--- config.mk ---
export PLATFORM = ihp-sg13g2
export DESIGN_NAME = rgb_pwm_driver
export DESIGN_NICKNAME = d
export VERILOG_FILES = /design/src/rtl/led_pkg.sv /design/src/rtl/pwm_channel.sv /design/src/rtl/rgb_pwm_driver.sv
export SDC_FILE = /design/constraint.sdc
export NUM_CORES = 1
export LEC_CHECK = 0
export BUFFER_PORTS_ARGS = -buffer_cell sg13g2_buf_2
export CORE_UTILIZATION = 50
export CTS_BUF_LIST = sg13g2_buf_16
export DETAILED_ROUTE_END_ITERATION = 10
export GPL_TIMING_DRIVEN = 0
export HOLD_SLACK_MARGIN = 0.03
export PLACE_DENSITY_LB_ADDON = 0.25
export REMOVE_ABC_BUFFERS = 1
export SETUP_SLACK_MARGIN = 0.4
export SYNTH_ARGS = -nofsm -noshare
export SYNTH_HDL_FRONTEND = slang
export SYNTH_SLANG_ARGS = --single-unit
--- constraint.sdc ---
create_clock -name clk -period 3.4 [get_ports clk]
set_input_delay 0.68 -clock clk [delete_from_list [all_inputs] [get_ports clk]]
set_output_delay 0.68 -clock clk [all_outputs]
set_load 0.1 [all_outputs]
--- src/rtl/led_pkg.sv ---
// rtl/led_pkg.sv - shared FSM state and LED polarity definitions for the RGB PWM driver
package led_pkg;

    typedef enum logic [1:0] {
        IDLE  = 2'd0,
        APPLY = 2'd1,
        FADE  = 2'd2
    } state_t;

    localparam logic LED_ON  = 1'b0;
    localparam logic LED_OFF = 1'b1;

endpackage

--- src/rtl/pwm_channel.sv ---
// rtl/pwm_channel.sv - one colour channel: target/duty registers, fade step and PWM comparator
module pwm_channel
    import led_pkg::*;
#(
    parameter int PWM_BITS = 8
) (
    input  logic                clk,
    input  logic                reset,
    input  logic                load,
    input  logic [PWM_BITS-1:0] target_in,
    input  logic [PWM_BITS-1:0] pwm_cnt,
    input  logic                apply,
    input  logic                step,
    output logic                step_done,
    output logic                led
);

    localparam logic [PWM_BITS-1:0] ONE = PWM_BITS'(1);

    logic [PWM_BITS-1:0] target_q, target_d;
    logic [PWM_BITS-1:0] duty_q, duty_d;
    logic [PWM_BITS-1:0] step_val;
    logic                led_q, led_d;

    // Next duty: a jump copies the target, a fade step moves one LSB toward it and never past it
    always_comb begin
        target_d = load ? target_in : target_q;
        if (duty_q < target_q) begin
            step_val = duty_q + ONE;
        end else if (duty_q > target_q) begin
            step_val = duty_q - ONE;
        end else begin
            step_val = duty_q;
        end
        duty_d = duty_q;
        if (apply) begin
            duty_d = target_q;
        end else if (step) begin
            duty_d = step_val;
        end
        step_done = (step_val == target_q);
        led_d     = (pwm_cnt < duty_q) ? LED_ON : LED_OFF;
    end

    // Channel state; duty only moves when the top qualifies apply/step with a frame boundary
    always_ff @(posedge clk or posedge reset) begin
        if (reset) begin
            target_q <= '0;
            duty_q   <= '0;
            led_q    <= LED_OFF;
        end else begin
            target_q <= target_d;
            duty_q   <= duty_d;
            led_q    <= led_d;
        end
    end

    assign led = led_q;

endmodule

--- src/rtl/rgb_pwm_driver.sv ---
// rtl/rgb_pwm_driver.sv - RGB PWM LED driver with jump/fade colour requests over valid/ready
module rgb_pwm_driver
    import led_pkg::*;
#(
    parameter int PWM_BITS    = 8,
    parameter int PRESCALE    = 4,
    parameter int FADE_FRAMES = 2
) (
    input  logic                clk,
    input  logic                reset,
    input  logic                col_valid,
    output logic                col_ready,
    input  logic [PWM_BITS-1:0] col_r,
    input  logic [PWM_BITS-1:0] col_g,
    input  logic [PWM_BITS-1:0] col_b,
    input  logic                col_fade,
    output logic                led_r,
    output logic                led_g,
    output logic                led_b,
    output logic                busy,
    output logic                frame_start
);

    localparam int PW = (PRESCALE > 1) ? $clog2(PRESCALE) : 1;
    localparam int FW = (FADE_FRAMES > 1) ? $clog2(FADE_FRAMES) : 1;
    localparam logic [PW-1:0] PRESC_MAX = PW'(PRESCALE - 1);
    localparam logic [FW-1:0] FADE_MAX  = FW'(FADE_FRAMES - 1);

    state_t              state_q, state_d;
    logic [PW-1:0]       presc_q, presc_d;
    logic [PWM_BITS-1:0] pwm_cnt_q, pwm_cnt_d;
    logic [FW-1:0]       fade_cnt_q, fade_cnt_d;
    logic                frame_start_q, frame_start_d;
    logic                tick, fb, accept, fade_step, apply, step, all_done;
    logic                done_r, done_g, done_b;

    // Timebase: prescaler tick, PWM counter and the frame-boundary strobe
    always_comb begin
        tick          = (presc_q == PRESC_MAX);
        presc_d       = tick ? '0 : presc_q + PW'(1);
        pwm_cnt_d     = tick ? pwm_cnt_q + PWM_BITS'(1) : pwm_cnt_q;
        fb            = tick && (pwm_cnt_q == '1);
        frame_start_d = fb;
        accept        = col_valid && (state_q == IDLE);
        fade_step     = (state_q == FADE) && fb && (fade_cnt_q == FADE_MAX);
        all_done      = done_r && done_g && done_b;
        // Cleared on accept so every fade starts counting frames from zero
        fade_cnt_d    = fade_cnt_q;
        if (accept) begin
            fade_cnt_d = '0;
        end else if ((state_q == FADE) && fb) begin
            fade_cnt_d = fade_step ? '0 : fade_cnt_q + FW'(1);
        end
    end

    // Timebase and fade frame counter registers
    always_ff @(posedge clk or posedge reset) begin
        if (reset) begin
            presc_q       <= '0;
            pwm_cnt_q     <= '0;
            fade_cnt_q    <= '0;
            frame_start_q <= 1'b0;
        end else begin
            presc_q       <= presc_d;
            pwm_cnt_q     <= pwm_cnt_d;
            fade_cnt_q    <= fade_cnt_d;
            frame_start_q <= frame_start_d;
        end
    end

    // FSM state register
    always_ff @(posedge clk or posedge reset) begin
        if (reset) begin
            state_q <= IDLE;
        end else begin
            state_q <= state_d;
        end
    end

    // FSM next state; a boundary in the accept cycle is seen while still IDLE and so is skipped
    always_comb begin
        state_d = state_q;
        case (state_q)
            IDLE:    if (accept) state_d = col_fade ? FADE : APPLY;
            APPLY:   if (fb) state_d = IDLE;
            FADE:    if (fade_step && all_done) state_d = IDLE;
            default: state_d = IDLE;
        endcase
    end

    // FSM outputs: handshake, busy and per-boundary duty update strobes
    always_comb begin
        col_ready = (state_q == IDLE);
        busy      = (state_q != IDLE);
        apply     = (state_q == APPLY) && fb;
        step      = fade_step;
    end

    pwm_channel #(.PWM_BITS(PWM_BITS)) u_ch_r (
        .clk(clk), .reset(reset), .load(accept), .target_in(col_r), .pwm_cnt(pwm_cnt_q),
        .apply(apply), .step(step), .step_done(done_r), .led(led_r)
    );

    pwm_channel #(.PWM_BITS(PWM_BITS)) u_ch_g (
        .clk(clk), .reset(reset), .load(accept), .target_in(col_g), .pwm_cnt(pwm_cnt_q),
        .apply(apply), .step(step), .step_done(done_g), .led(led_g)
    );

    pwm_channel #(.PWM_BITS(PWM_BITS)) u_ch_b (
        .clk(clk), .reset(reset), .load(accept), .target_in(col_b), .pwm_cnt(pwm_cnt_q),
        .apply(apply), .step(step), .step_done(done_b), .led(led_b)
    );

    assign frame_start = frame_start_q;

endmodule

==> flow_metrics.env <==
export IMPL_first_pass_iters=5
export IMPL_violations="max-fanout violations"
export IMPL_antenna_left=0
export IMPL_total_power_mw=3.13
export IMPL_synth_commonest_cells="dfrbpq_1 (65), o21ai_1 (48), inv_1 (45)"
export IMPL_fin_nets=735
export IMPL_avgViaCountPerCell=6.85
export IMPL_finalHoldViolations=0
export IMPL_coreArea_um2=18000
export IMPL_syn_to_final_growth_pct=9.79
export IMPL_post_place_ws_ns=1.02
export IMPL_holdPathStages=1
export IMPL_route_detailed_drc=0
export IMPL_grt_pass1_vias=4843
export IMPL_track_usage=0.0933
export IMPL_status="complete, but fails checks"
export IMPL_critPathLaunchType="register"
export IMPL_drv_fanout=1
export IMPL_reg2reg_depth=11
export IMPL_antenna_found_initial=0
export IMPL_setup_viol=0
export IMPL_synth_area_top_cells="dfrbpq_1 (34%), mux2_1 (5.5%), o21ai_1 (4.7%)"
export IMPL_route_vias_total=4934
export IMPL_min_path_type="register to register"
export IMPL_gp_congestion=0.503
export IMPL_vdd_drop_max_v=0.00425
export IMPL_setup_tns_final_ns=0
export IMPL_grt_max_degree=17
export IMPL_ctsResizeCount=0
export IMPL_synth_largest_area_cell="dfrbpq_1"
export IMPL_io_pins=34
export IMPL_path_max_fanout=8
export IMPL_cts_htree_levels=4
export IMPL_synth_cell_type_count=34
export IMPL_path_class="register to register"
export IMPL_dieArea_um2=29400
export IMPL_layout_setup_ws_ns=0.993
export IMPL_tightestPinTransition_ns=0.441
export IMPL_dp_hpwl_um=14900
export IMPL_drive_above_1_share=0.0819
export IMPL_synth_seq_area_share=0.342
export IMPL_synth_top_cell_area_share=0.342
export IMPL_diodes=0
export IMPL_num_rows=35
export IMPL_cts_hold_buf=0
export IMPL_syn_area_um2=9320
export IMPL_drv_cap=0
export IMPL_grt_pass1_wl_um=31400
export IMPL_worstPathRequired_ns=3.49
export IMPL_synth_cells=658
export IMPL_end_kind="register"
export IMPL_power_leakage_nw=542
export IMPL_insertion_delay_ns=0.22
export IMPL_power_density_nw_per_um2=306
export IMPL_slew_headroom=0.824
export IMPL_slew_viol_final=0
export IMPL_synth_seq_cells=65
export IMPL_clockBufferDepth=2
export IMPL_cts_num_sinks=65
export IMPL_whs_ns=0.280
export IMPL_postCtsSetupBuffers=0
export IMPL_numCtsBuffers=17
export IMPL_final_cells=720
export IMPL_dp_cells=688
export IMPL_fin_crit_ns=2.41
export IMPL_cts_reportedPaths_clkPinSlew_ns=0.02
export IMPL_metal4_length_um=1170
export IMPL_yosysMostFrequentCell="dfrbpq_1"
export IMPL_grt_remaining_overflow=0
export IMPL_initial_core_util=0.519
export IMPL_yosysWarnings=1
export IMPL_avgSynthCellArea_um2=14.2
export IMPL_fin_crit_sh=0.708
export IMPL_skew_ns=0.0132
export IMPL_die_y_um=172
export IMPL_arrival_ns=2.50
export IMPL_die_w_um=172
export IMPL_num_tap_cells=0
export IMPL_rsz0062_at_grt="false"
export IMPL_metal2Wirelength_um=9890
export IMPL_cts_tree="built"
export IMPL_wl_per_cell_um=27.0
export IMPL_synthFlopType="dfrbpq_1"
export IMPL_drt_iter0_markers=344
export IMPL_io_buffers=33
export IMPL_root_buffer="buf_16"
export IMPL_fmax_mhz=415
export IMPL_wirelength_um=19500
export IMPL_wl_metal3_um=8410
[worst max-delay path, cell delays in order, from the launching register on]
cell      delay (ns)
dfrbpq_1        0.26
nand3_1         0.28
nor4_2          0.26
and2_1          0.16
nand2_1         0.11
nor3_1          0.11
buf_1           0.19
buf_1           0.24
nand2b_1        0.15
buf_1           0.25
a21oi_1         0.12
or3_1           0.16
[final timing paths]
| check | start | slack (ns) | to |
|---|---|---|---|
| min in group asynchronous | reset | 0.99 | u_ch_r.duty_q[7] |
| worst min-delay path | presc_q[1] | 0.28 | presc_q[1] |
| worst max-delay path | pwm_cnt_q[0] | 0.99 | u_ch_g.duty_q[2] |
| worst max register to register | pwm_cnt_q[0] | 0.99 | u_ch_g.duty_q[2] |
| worst min register to register | presc_q[1] | 0.28 | presc_q[1] |
| max in group asynchronous | reset | 2.09 | u_ch_g.duty_q[3] |
[through the flow]
step / instance area (µm²) / util
global route: 10200 / 0.569
CTS: 10200 / 0.569
detailed placement: 9380 / 0.522
floorplan: 8650 / -
finish: 10200 / 0.569
global placement: 8950 / 0.498
[report_power, final]
part	switching, mW	internal, mW
sequential	0.137	1.24
combinational	0.389	0.320
clock	0.307	0.733
total	0.834	2.29
[logic make-up after synthesis]
kind of cell              after synthesis  synth area share
xor gates and xnor gates               41            0.0639
buffers and inverters                 108            0.0987
muxes                                  28            0.0545
AOI/OAI and AO/OA                     153             0.176
DFF                                    65             0.342
and+or+nand+nor                       263             0.266
[cell type report]
cell class	count	area, µm²
Fill cell	994	7740
Multi-Input combinational cell	485	5220
Sequential cell	65	3180
Clock buffer	17	771
Timing Repair Buffer	92	728
Inverter	46	252
Clock inverter	15	81.6
[cell usage in the layout (no fill, tap or decap), types with 22 or more instances in the layout]
master and instances:
buf_2 33, a221oi_1 25, o21ai_1 48, dfrbpq_1 65, nand2_1 41, a21oi_1 38
inv_1 60, mux2_1 28, nor2_1 41, buf_1 59, nor3_1 28, nand2b_1 33
nand3_1 22
[sequential cells by signal, summed over array words and instances (netlist names)]
register,flops
pwm_cnt_q,8
u_ch_b.duty_q,8
u_ch_b.target_q,8
u_ch_g.duty_q,8
u_ch_g.target_q,8
u_ch_r.duty_q,8
u_ch_r.target_q,8
presc_q,2
state_q,2
fade_cnt_q,1
frame_start,1
u_ch_b.led,1
u_ch_g.led,1
u_ch_r.led,1
[layer usage]
| metal | track usage | part of all wire | up-vias |
|---|---|---|---|
| Metal1 | - | - | 2462 |
| Metal2 | 0.239 | 0.51 | 2267 |
| Metal3 | 0.141 | 0.43 | 205 |
| Metal4 | 0.00325 | 0.060 | 0 |
| Metal5 | 0 | 0 | - |
(Power assumes the default switching activity.)
